File: config.mk
export PLATFORM = asap7
export DESIGN_NAME = counter_ctrl_flat
export DESIGN_NICKNAME = d
export VERILOG_FILES = /design/src/rtl/counter_ctrl_if.sv /design/src/rtl/counter_ctrl.sv /design/src/flat_wrapper.sv
export SDC_FILE = /design/constraint.sdc
export NUM_CORES = 1
export LEC_CHECK = 0
export BUFFER_PORTS_ARGS = -buffer_cell BUFx4_ASAP7_75t_R
export CORE_AREA = 2 2 7.5 7.7
export CORNER = TC
export CTS_CLUSTER_DIAMETER = 5
export CTS_CLUSTER_SIZE = 30
export DETAILED_ROUTE_END_ITERATION = 10
export DIE_AREA = 0 0 9.5 9.7
export PLACE_DENSITY_LB_ADDON = 0.2
export REMOVE_ABC_BUFFERS = 1
export SLEW_MARGIN = 0
export SYNTH_ARGS = -nofsm -noshare
export SYNTH_HDL_FRONTEND = slang
export SYNTH_SLANG_ARGS = --single-unit
File: constraint.sdc
# times in ps, capacitances in fF
create_clock -name clock -period 240 [get_ports clock]
set_input_delay 36 -clock clock [delete_from_list [all_inputs] [get_ports clock]]
set_output_delay 36 -clock clock [all_outputs]
set_load 3 [all_outputs]
File: src/rtl/counter_ctrl_if.sv
// counter_ctrl_if
//   Control/status bundle for counter_ctrl.
//   master (controller side) drives: start, stop, pause, mode, term_val, presc
//   master samples:                  q_counter, busy, paused, tc, done
//   slave  (counter_ctrl side) has the opposite directions.
interface counter_ctrl_if #(
  parameter int unsigned WIDTH   = 4,
  parameter int unsigned PRESC_W = 4
);
  logic               start;
  logic               stop;
  logic               pause;
  logic               mode;
  logic [WIDTH-1:0]   term_val;
  logic [PRESC_W-1:0] presc;
  logic [WIDTH-1:0]   q_counter;
  logic               busy;
  logic               paused;
  logic               tc;
  logic               done;

  modport master (
    output start, stop, pause, mode, term_val, presc,
    input  q_counter, busy, paused, tc, done
  );

  modport slave (
    input  start, stop, pause, mode, term_val, presc,
    output q_counter, busy, paused, tc, done
  );
endinterface

File: src/rtl/counter_ctrl.sv
// counter_ctrl
//   Programmable up-counter with one-shot / periodic modes, pause and abort.
//   A start request latches mode, terminal value and prescaler reload, then the
//   count advances once per tick from 0 up to the terminal value. In periodic
//   mode the count wraps to 0 on the terminal event; in one-shot mode it stops
//   at the terminal value in DONE.
//
// Ports
//   clock : single clock, rising edge
//   rst   : asynchronous active-low reset
//   bus   : counter_ctrl_if.slave
//             in : start, stop, pause, mode, term_val[WIDTH], presc[PRESC_W]
//             out: q_counter[WIDTH], busy, paused, tc (every terminal event),
//                  done (one-shot terminal event only); all registered
//
// Configuration
//   COUNTER_CTRL_PRESCALE_EN defined  : tick when prescaler reaches presc
//                                       (presc = 0 ticks every cycle).
//   COUNTER_CTRL_PRESCALE_EN undefined: no prescaler, tick every RUN cycle;
//                                       presc is accepted and ignored.
module counter_ctrl #(
  parameter int unsigned WIDTH   = 4,
  parameter int unsigned PRESC_W = 4
) (
  input logic           clock,
  input logic           rst,
  counter_ctrl_if.slave bus
);

  typedef enum logic [1:0] {
    S_IDLE  = 2'd0,
    S_RUN   = 2'd1,
    S_PAUSE = 2'd2,
    S_DONE  = 2'd3
  } state_t;

  state_t           state_r, state_n;
  logic [WIDTH-1:0] q_r, q_n;
  logic [WIDTH-1:0] term_r, term_n;
  logic             mode_r, mode_n;
  logic             busy_r, busy_n;
  logic             paused_r, paused_n;
  logic             tc_r, tc_n;
  logic             done_r, done_n;
  logic             tick;

`ifdef COUNTER_CTRL_PRESCALE_EN
  logic [PRESC_W-1:0] pcnt_r, pcnt_n;
  logic [PRESC_W-1:0] presc_r, presc_n;
`else
  logic presc_unused;
  assign presc_unused = ^bus.presc;
`endif

  // State and datapath registers
  always_ff @(posedge clock or negedge rst) begin
    if (!rst) begin
      state_r  <= S_IDLE;
      q_r      <= '0;
      term_r   <= '0;
      mode_r   <= 1'b0;
      busy_r   <= 1'b0;
      paused_r <= 1'b0;
      tc_r     <= 1'b0;
      done_r   <= 1'b0;
`ifdef COUNTER_CTRL_PRESCALE_EN
      pcnt_r   <= '0;
      presc_r  <= '0;
`endif
    end else begin
      state_r  <= state_n;
      q_r      <= q_n;
      term_r   <= term_n;
      mode_r   <= mode_n;
      busy_r   <= busy_n;
      paused_r <= paused_n;
      tc_r     <= tc_n;
      done_r   <= done_n;
`ifdef COUNTER_CTRL_PRESCALE_EN
      pcnt_r   <= pcnt_n;
      presc_r  <= presc_n;
`endif
    end
  end

  // Next-state and next-output logic. Priority is stop > pause > start.
  always_comb begin
    state_n = state_r;
    q_n     = q_r;
    term_n  = term_r;
    mode_n  = mode_r;
    tc_n    = 1'b0;
    done_n  = 1'b0;
    tick    = 1'b0;
`ifdef COUNTER_CTRL_PRESCALE_EN
    pcnt_n  = pcnt_r;
    presc_n = presc_r;
`endif

    if (bus.stop) begin
      state_n = S_IDLE;
      q_n     = '0;
`ifdef COUNTER_CTRL_PRESCALE_EN
      pcnt_n  = '0;
`endif
    end else begin
      unique case (state_r)
        S_IDLE, S_DONE: begin
          // pause is ignored here; DONE keeps q at term until restarted
          if (bus.start) begin
            state_n = S_RUN;
            q_n     = '0;
            term_n  = bus.term_val;
            mode_n  = bus.mode;
`ifdef COUNTER_CTRL_PRESCALE_EN
            pcnt_n  = '0;
            presc_n = bus.presc;
`endif
          end
        end

        S_RUN: begin
          if (bus.pause) begin
            // count and prescaler freeze; a tick due on this edge is dropped
            state_n = S_PAUSE;
          end else begin
`ifdef COUNTER_CTRL_PRESCALE_EN
            tick   = (pcnt_r == presc_r);
            pcnt_n = tick ? '0 : pcnt_r + PRESC_W'(1);
`else
            tick   = 1'b1;
`endif
            if (tick) begin
              if (q_r == term_r) begin
                tc_n = 1'b1;
                if (mode_r) begin
                  q_n = '0;
                end else begin
                  state_n = S_DONE;
                  done_n  = 1'b1;
                end
              end else begin
                q_n = q_r + WIDTH'(1);
              end
            end
          end
        end

        S_PAUSE: begin
          // the release edge only changes state; counting resumes after it
          if (!bus.pause) state_n = S_RUN;
        end

        default: state_n = S_IDLE;
      endcase
    end

    busy_n   = (state_n == S_RUN) || (state_n == S_PAUSE);
    paused_n = (state_n == S_PAUSE);
  end

  assign bus.q_counter = q_r;
  assign bus.busy      = busy_r;
  assign bus.paused    = paused_r;
  assign bus.tc        = tc_r;
  assign bus.done      = done_r;

endmodule
File: src/flat_wrapper.sv
// flat-port wrapper written by rule: the top's interface ports become plain ports
module counter_ctrl_flat 
#(
  parameter int unsigned WIDTH   = 4,
  parameter int unsigned PRESC_W = 4
)
  (clock, rst, bus_start, bus_stop, bus_pause, bus_mode, bus_term_val, bus_presc, bus_q_counter, bus_busy, bus_paused, bus_tc, bus_done);
  counter_ctrl_if #(.WIDTH(WIDTH), .PRESC_W(PRESC_W)) bus_i ();
  input logic clock;
  input logic rst;
  input wire logic [$bits(bus_i.start)-1:0] bus_start;
  input wire logic [$bits(bus_i.stop)-1:0] bus_stop;
  input wire logic [$bits(bus_i.pause)-1:0] bus_pause;
  input wire logic [$bits(bus_i.mode)-1:0] bus_mode;
  input wire logic [$bits(bus_i.term_val)-1:0] bus_term_val;
  input wire logic [$bits(bus_i.presc)-1:0] bus_presc;
  output wire logic [$bits(bus_i.q_counter)-1:0] bus_q_counter;
  output wire logic [$bits(bus_i.busy)-1:0] bus_busy;
  output wire logic [$bits(bus_i.paused)-1:0] bus_paused;
  output wire logic [$bits(bus_i.tc)-1:0] bus_tc;
  output wire logic [$bits(bus_i.done)-1:0] bus_done;
  assign bus_i.start = bus_start;
  assign bus_i.stop = bus_stop;
  assign bus_i.pause = bus_pause;
  assign bus_i.mode = bus_mode;
  assign bus_i.term_val = bus_term_val;
  assign bus_i.presc = bus_presc;
  assign bus_q_counter = bus_i.q_counter;
  assign bus_busy = bus_i.busy;
  assign bus_paused = bus_i.paused;
  assign bus_tc = bus_i.tc;
  assign bus_done = bus_i.done;
  counter_ctrl #(.WIDTH(WIDTH), .PRESC_W(PRESC_W)) u_core (.clock(clock), .rst(rst), .bus(bus_i));
endmodule
==> results.json, run 1 <==
{
  "cts_inserted_buffers": 3,
  "final.period_utilization_pct": 97.9,
  "ant_nets": 0,
  "grt_first_pass_wirelength_microns": 376,
  "r2r_cells": 4,
  "fin_hold_ws_ps": 6.82,
  "via_count": 911,
  "end_kind": "register",
  "cts-root-buf": "BUFx2",
  "maxSlewHeadroom_pct": 83.5,
  "crit_arrival_ps": 264,
  "stdcell_count": 175,
  "routed-wl-m3_microns": 112,
  "cp.required_ps": 269,
  "place_congestion": 0.481,
  "leakage_nw": 14.6,
  "path_class": "reg -> reg",
  "routed_wl_microns": 229,
  "syn2layout_area_growth_pct": 36.7,
  "critPathSlowestCell": "DFFASRHQNx1",
  "seq_area_frac_synth_pct": 43.4,
  "tritoncts": "built",
  "firstDrtPassIters": 2,
  "status": "finished, final reports clean",
  "drv_cap": 0,
  "finalSetupViolCount": 0,
  "combPwrFrac_pct": 31.8,
  "ios": 22,
  "drt_iter0_markers": 24,
  "cp_max_fo": 4,
  "dp_cells": 163,
  "topRoutingLayerUsed": "M5",
  "clkLatencyLatePin_ps": 43,
  "htree_levels": 1,
  "grt_max_degree": 16,
  "finalMaxSlewViolations": 0,
  "slowest_delay_ps": 79,
  "grtUsageTotal_pct": 3.11,
  "rsz0062_at_grt": "true",
  "layout_common_cells": "BUFx4, DFFASRHQNx1, TIEHIx1",
  "r2r_slack_ps": 5,
  "clock_path_buffers": 2,
  "yosysWarnings": 1,
  "core-area_sq_um": 29.2,
  "wl_per_cell_microns": 1.31,
  "yosysUniqueCellTypes": 27,
  "clkPwrFrac_pct": 24.9,
  "synth_seq_cells": 15,
  "critPathTopFamily": "flip-flops",
  "routed-wl-m4_microns": 18,
  "p_sw_share_pct": 32.9,
  "final_common_cell": "BUFx4",
  "ir_drop_mv": 3.72,
  "final_util_pct": 61.5,
  "cp.buffers_inverters": 0,
  "r2r-end": "u_core.bus.q_counter[2]",
  "overflow": 0,
  "rows": 20,
  "vias_per_cell": 5.21,
  "worstMarginPinSlew_ps": 52.9,
  "start_util_pct": 44.9,
  "nNetsFinal": 150,
  "powerDensity_nw_per_um2": 8870,
  "diodes": 0,
  "fmax_mhz": 4260,
  "min_path_type": "in -> async",
  "finalWorstSetupSlack_ps": 5.03,
  "synthCells": 88,
  "route.detailed.drc": 0,
  "finalHoldViolations": 0,
  "p_sw_mw": 0.0523,
  "grt_pass1_vias": 848,
  "netlist_area_sq_um": 13.1,
  "worstReg2RegStart": "u_core.term_r[1]",
  "die-area_sq_um": 92.2,
  "clock_sinks": 15,
  "hpwl_microns": 186,
  "die_h_microns": 9.70,
  "final_area_sq_um": 17.9,
  "power_frac_seq_pct": 43.3,
  "p_int_mw": 0.107,
  "worstSetupStartpointType": "register",
  "cp_cell_sequence": "XNOR2x1 > AND5x2 > AO32x1 > AO221x2",
  "syn_avg_cell_area_sq_um": 0.149,
  "final_layout_size_suffix_gt1_share_pct": 47.4,
  "period_needed_ps": 235,
  "wl_m2_microns": 87,
  "pre_cts_slack_ps": -3.41,
  "numPortBuffers": 17,
  "skew_ps": 3.04,
  "cts.clk_slew.worst_paths_ps": 26,
  "placed_area_sq_um": 16.9,
  "dieWidth_microns": 9.50
}
==> area by class of cell <==
type	count	area [sq um]
tie	15	0.656
tap	40	1.17
inverter	14	0.627
clock buffer	4	0.292
timing repair buffer	32	3.09
sequential	15	5.69
multi-input combinational	55	6.40
fill	163	11.2
==> flip-flops by register name (all words and copies together), names as in the netlist <==
signal                count
u_core.bus.paused         1
u_core.term_r             4
u_core.state_r            2
u_core.bus.tc             1
u_core.bus.busy           1
u_core.mode_r             1
u_core.bus.q_counter      4
u_core.bus.done           1
==> power by group through the flow <==
stage | Sequential [mW] | Clock (mW) | Combinational, mW
finish | 0.0689 | 0.0396 | 0.0505
global route | 0.0695 | 0.0430 | 0.0530
CTS | 0.0693 | 0.0405 | 0.0493
detailed placement | 0.0711 | 0 | 0.0480
global placement | 0.0712 | 0 | 0.0473
floorplan | 0.0715 | 0 | 0.0346
==> how the worst max path moves through the flow <==
stage                         endpoint  cells past startpoint                     from  slack [ps]
2_1_floorplan  u_core.bus.q_counter[1]                      4  u_core.bus.q_counter[1]         0.3
3_3_place_gp   u_core.bus.q_counter[1]                      4  u_core.bus.q_counter[2]        -0.4
3_5_place_dp   u_core.bus.q_counter[2]                      4  u_core.bus.q_counter[2]          -3
4_1_cts        u_core.bus.q_counter[2]                      4  u_core.bus.q_counter[3]         0.8
5_1_grt        u_core.bus.q_counter[2]                      5  u_core.bus.q_counter[1]          -2
6_report       u_core.bus.q_counter[2]                      4         u_core.term_r[1]           5
==> Yosys cell counts <==
| library cell | number | area share (%) |
|---|---|---|
| DFFASRHQNx1 | 15 | 43 |
| INVx1 | 14 | 4.7 |
| OA21x2 | 6 | 4.7 |
| NAND2x1 | 5 | 3.3 |
| NOR2x1 | 5 | 3.3 |
| AND2x2 | 4 | 2.7 |
| AND4x2 | 4 | 3.6 |
| AND3x1 | 3 | 2.0 |
| AO21x1 | 3 | 2.0 |
| AO221x2 | 3 | 3.7 |
| OR3x1 | 3 | 2.0 |
| XNOR2x1 | 3 | 4.0 |
| XOR2x2 | 3 | 3.7 |
| BUFx6f | 2 | 2.2 |
| OR2x2 | 2 | 1.3 |
| XOR2x1 | 2 | 2.7 |
| AND4x1 | 1 | 0.78 |
| AND5x2 | 1 | 2.2 |
| AO32x1 | 1 | 0.89 |
| AOI21x1 | 1 | 0.89 |
| AOI22x1 | 1 | 1.1 |
| BUFx3 | 1 | 0.67 |
| OA211x2 | 1 | 0.89 |
| OAI21x1 | 1 | 0.89 |
| OR4x2 | 1 | 0.89 |
| TIEHIx1 | 1 | 0.33 |
| XNOR2x2 | 1 | 1.2 |
==> stage by stage <==
step,power [mW],TNS [ps]
after floorplan,0.106,0
after global placement,0.118,-0.808
after detailed placement,0.119,-7.18
after CTS,0.159,0
after global routing,0.165,-3.09
final,0.159,0
==> per-layer routing <==
layer	track usage [%]	vias up
M2	6.43	497
M5	1.50	0
M3	5.88	39
M4	1.47	11
M6	0	0
M7	0	-
M1	-	364
==> timing repair <==
| action | 4_1_cts | 5_1_grt |
|---|---|---|
| setup buffers | 3 | 4 |
| gates resized for setup | 0 | 2 |
| pin swaps | 4 | 2 |
| endpoints found under the setup margin | 3 | 9 |
| hold buffers | 1 | 0 |
| hold endpoints to repair | 15 | 0 |
==> kinds of logic after synthesis <==
kind of cell	after synthesis	share of synthesized area [%]
simple gates	29	22.1
buf+inv	17	7.56
compound gates	17	15.0
other cells	1	0.334
flops	15	43.4
xor+xnor	9	11.6
(Power assumes the default switching activity.)
==> inputs of run 2 (changes only) <==
--- a/config.mk
+++ b/config.mk
@@ -5,15 +5,16 @@
 export SDC_FILE = /design/constraint.sdc
 export NUM_CORES = 1
 export LEC_CHECK = 0
+export ABC_AREA = 1
 export BUFFER_PORTS_ARGS = -buffer_cell BUFx4_ASAP7_75t_R
-export CORE_AREA = 2 2 7.5 7.7
+export CORE_AREA = 2 2 7.6 7.8
 export CORNER = TC
+export CTS_BUF_LIST = BUFx4_ASAP7_75t_R BUFx8_ASAP7_75t_R BUFx16f_ASAP7_75t_R
 export CTS_CLUSTER_DIAMETER = 5
 export CTS_CLUSTER_SIZE = 30
 export DETAILED_ROUTE_END_ITERATION = 10
-export DIE_AREA = 0 0 9.5 9.7
+export DIE_AREA = 0 0 9.6 9.8
 export PLACE_DENSITY_LB_ADDON = 0.2
-export REMOVE_ABC_BUFFERS = 1
 export SLEW_MARGIN = 0
 export SYNTH_ARGS = -nofsm -noshare
 export SYNTH_HDL_FRONTEND = slang
==> results.json, run 2 <==
{
  "finalHoldViolations": 0,
  "place_congestion": 0.477,
  "firstDrtPassIters": 3,
  "syn2layout_area_growth_pct": 35.2,
  "grtUsageTotal_pct": 3.19,
  "dieWidth_microns": 9.60,
  "yosys.area_share.simple_pct": 26.5,
  "final.period_utilization_pct": 96.0,
  "powerDensity_nw_per_um2": 10800,
  "die-area_sq_um": 94.1,
  "critPathSlowestCell": "DFFASRHQNx1",
  "dp_cells": 171,
  "yosysWarnings": 1,
  "power.total_mw": 0.196,
  "worstSetupStartpointType": "register",
  "path_class": "reg -> reg",
  "yosys_most_used_dff": "DFFASRHQNx1",
  "clock_sinks": 15,
  "crit_arrival_ps": 264,
  "synth_top_area_share_pct": 42.2,
  "maxSlewHeadroom_pct": 74.4,
  "ios": 22,
  "pre_cts_slack_ps": 4.66,
  "cts.clk_slew.worst_paths_ps": 19,
  "synth_fa_ha_area_share_pct": 0,
  "layout_common_cells": "BUFx4, DFFASRHQNx1, TIEHIx1",
  "via_count": 854,
  "die_h_microns": 9.80,
  "final_common_cell": "BUFx4",
  "synth_compound_area_share_pct": 13.8,
  "finalMaxSlewViolations": 0,
  "nNetsFinal": 152,
  "status": "finished, final reports clean",
  "rsz0062_at_grt": "true",
  "yosysUniqueCellTypes": 27,
  "core-area_sq_um": 29.7,
  "synth_comb_area_leader": "simple AND/OR/NAND/NOR gates",
  "htree_levels": 1,
  "route.detailed.drc": 0,
  "slowest_delay_ps": 61,
  "syn_avg_cell_area_sq_um": 0.145,
  "cts-root-buf": "BUFx4",
  "skew_ps": 2.62,
  "cpMostUsedCell": "NAND2x1",
  "cp.required_ps": 274,
  "ys_top_cells_by_count": "DFFASRHQNx1, NAND2x1, INVx1",
  "final_layout_size_suffix_gt1_share_pct": 41.6,
  "cp_cell_sequence": "BUFx3 > XOR2x1 > NOR2x2 > NAND2x1 > OAI21x1 > AOI21x1 > NAND2x1 > NAND2x1",
  "tritoncts": "built",
  "grt_max_degree": 16,
  "synth_seq_cells": 15,
  "synth_xor_area_share_pct": 9.95,
  "netlist_area_sq_um": 13.5,
  "worstMarginPinSlew_ps": 81.8,
  "synthCells": 93,
  "finalSetupViolCount": 0,
  "n_fill_cell": 177,
  "cts_inserted_buffers": 3,
  "overflow": 0,
  "clock_path_buffers": 2,
  "wl_per_cell_microns": 1.28,
  "vias_per_cell": 4.82,
  "finalWorstSetupSlack_ps": 9.60,
  "grt_first_pass_wirelength_microns": 387,
  "fmax_mhz": 4340,
  "end_kind": "register",
  "fin_hold_ws_ps": 2.42,
  "leakage_nw": 14.1,
  "cp_max_fo": 5,
  "hpwl_microns": 195,
  "seq_area_frac_synth_pct": 42.2,
  "drt_iter0_markers": 10,
  "synth_area_leaders": "DFFASRHQNx1, NAND2x1, OAI21x1, NOR2x2, XOR2x1",
  "period_needed_ps": 230,
  "start_util_pct": 45.3,
  "drv_cap": 0,
  "stdcell_count": 177,
  "ir_drop_mv": 5.25,
  "min_path_type": "in -> async",
  "routed_wl_microns": 227,
  "numPortBuffers": 17,
  "async_reset_ff_share_pct": 100,
  "diodes": 0,
  "rows": 20,
  "clkLatencyLatePin_ps": 49,
  "grt_pass1_vias": 869,
  "ant_nets": 0,
  "finalSetupTns_ps": 0,
  "yosys.area.top_type": "DFFASRHQNx1",
  "yosysMostFrequentCell": "DFFASRHQNx1"
}
run 2: cell count changes in the layout (fill, tap and decap cells not counted), sizes merged, moves of 2 or more:
cell,previous run,this run
NAND2,5,14
OAI21,1,7
AND4,5,1
BUF,36,32
AO221,3,0
NOR2,5,8
AND2,4,2
AND3,3,5
INV,14,16
OR2,2,0
OR3,3,1
XNOR2,4,2
run 2: cell families after synthesis:
kind of cell / after synthesis
AOI/OAI and AO/OA: 17
xor gates and xnor gates: 8
buffers and inverters: 18
DFF: 15
other: 1
and+or+nand+nor: 34
run 2: routing by layer:
layer / wire, microns / GRT usage [%] / vias to the layer above / part of all wire, %
M4: 21 / 1.72 / 8 / 9.3
M2: 91 / 7.02 / 458 / 40
M3: 111 / 6.08 / 30 / 49
M5: 3 / 0.769 / 0 / 1.3
M1: - / - / 358 / -
M6: 0 / 0 / 0 / 0
M7: 0 / 0 / - / 0
run 2: critical path: cells and delay by family (launching register included):
kind,cells,cell delay [ps]
AND/OR/NAND/NOR,4,64
flip-flops,1,61
AO/OA/AOI/OAI,2,39
XOR/XNOR,1,25
buffers and inverters,1,23
run 2: worst paths after layout:
kind                            slack, ps                      end  cells past startpoint                    start
worst max-delay path                   10  u_core.bus.q_counter[1]                      8  u_core.bus.q_counter[0]
worst min-delay path                    2          u_core.bus.busy                      2                      rst
worst max register to register         10  u_core.bus.q_counter[1]                      8  u_core.bus.q_counter[0]
worst min register to register         74         u_core.term_r[3]                      2         u_core.term_r[3]
max in group asynchronous             221         u_core.term_r[3]                      2                      rst
min in group clock                     16         u_core.term_r[2]                      2          bus_term_val[2]
run 2: repair_timing:
item	CTS	global route
pin swaps	0	5
hold buffers	1	0
endpoints found under the hold margin	15	0
setup endpoints to repair	1	4
setup buffers	1	0
gates resized for setup	0	0
run 2: power by group:
part / leakage [nW] / internal (mW) / switching, mW
clock network: 0.477 / 0.0298 / 0.0223
logic: 11.3 / 0.0345 / 0.0367
registers: 2.41 / 0.0649 / 0.00786
total: 14.1 / 0.129 / 0.0669
run 2: stage by stage:
step | utilization [%] | instance area, sq um
2_1_floorplan | - | 14.1
3_3_place_gp | 59.4 | 17.7
3_5_place_dp | 59.4 | 17.7
4_1_cts | 61.3 | 18.2
5_1_grt | 61.3 | 18.2
6_report | 61.3 | 18.2
run 2: layout make-up:
| class | count | area [sq um] | share of cell area (%) |
|---|---|---|---|
| Tie cell | 15 | 0.656 | 3.60 |
| Inverter | 16 | 0.802 | 4.40 |
| Timing Repair Buffer | 28 | 2.74 | 15.0 |
| Tap cell | 40 | 1.17 | 6.39 |
| Clock buffer | 4 | 0.408 | 2.24 |
| Multi-Input combinational cell | 59 | 6.78 | 37.2 |
| Sequential cell | 15 | 5.69 | 31.2 |
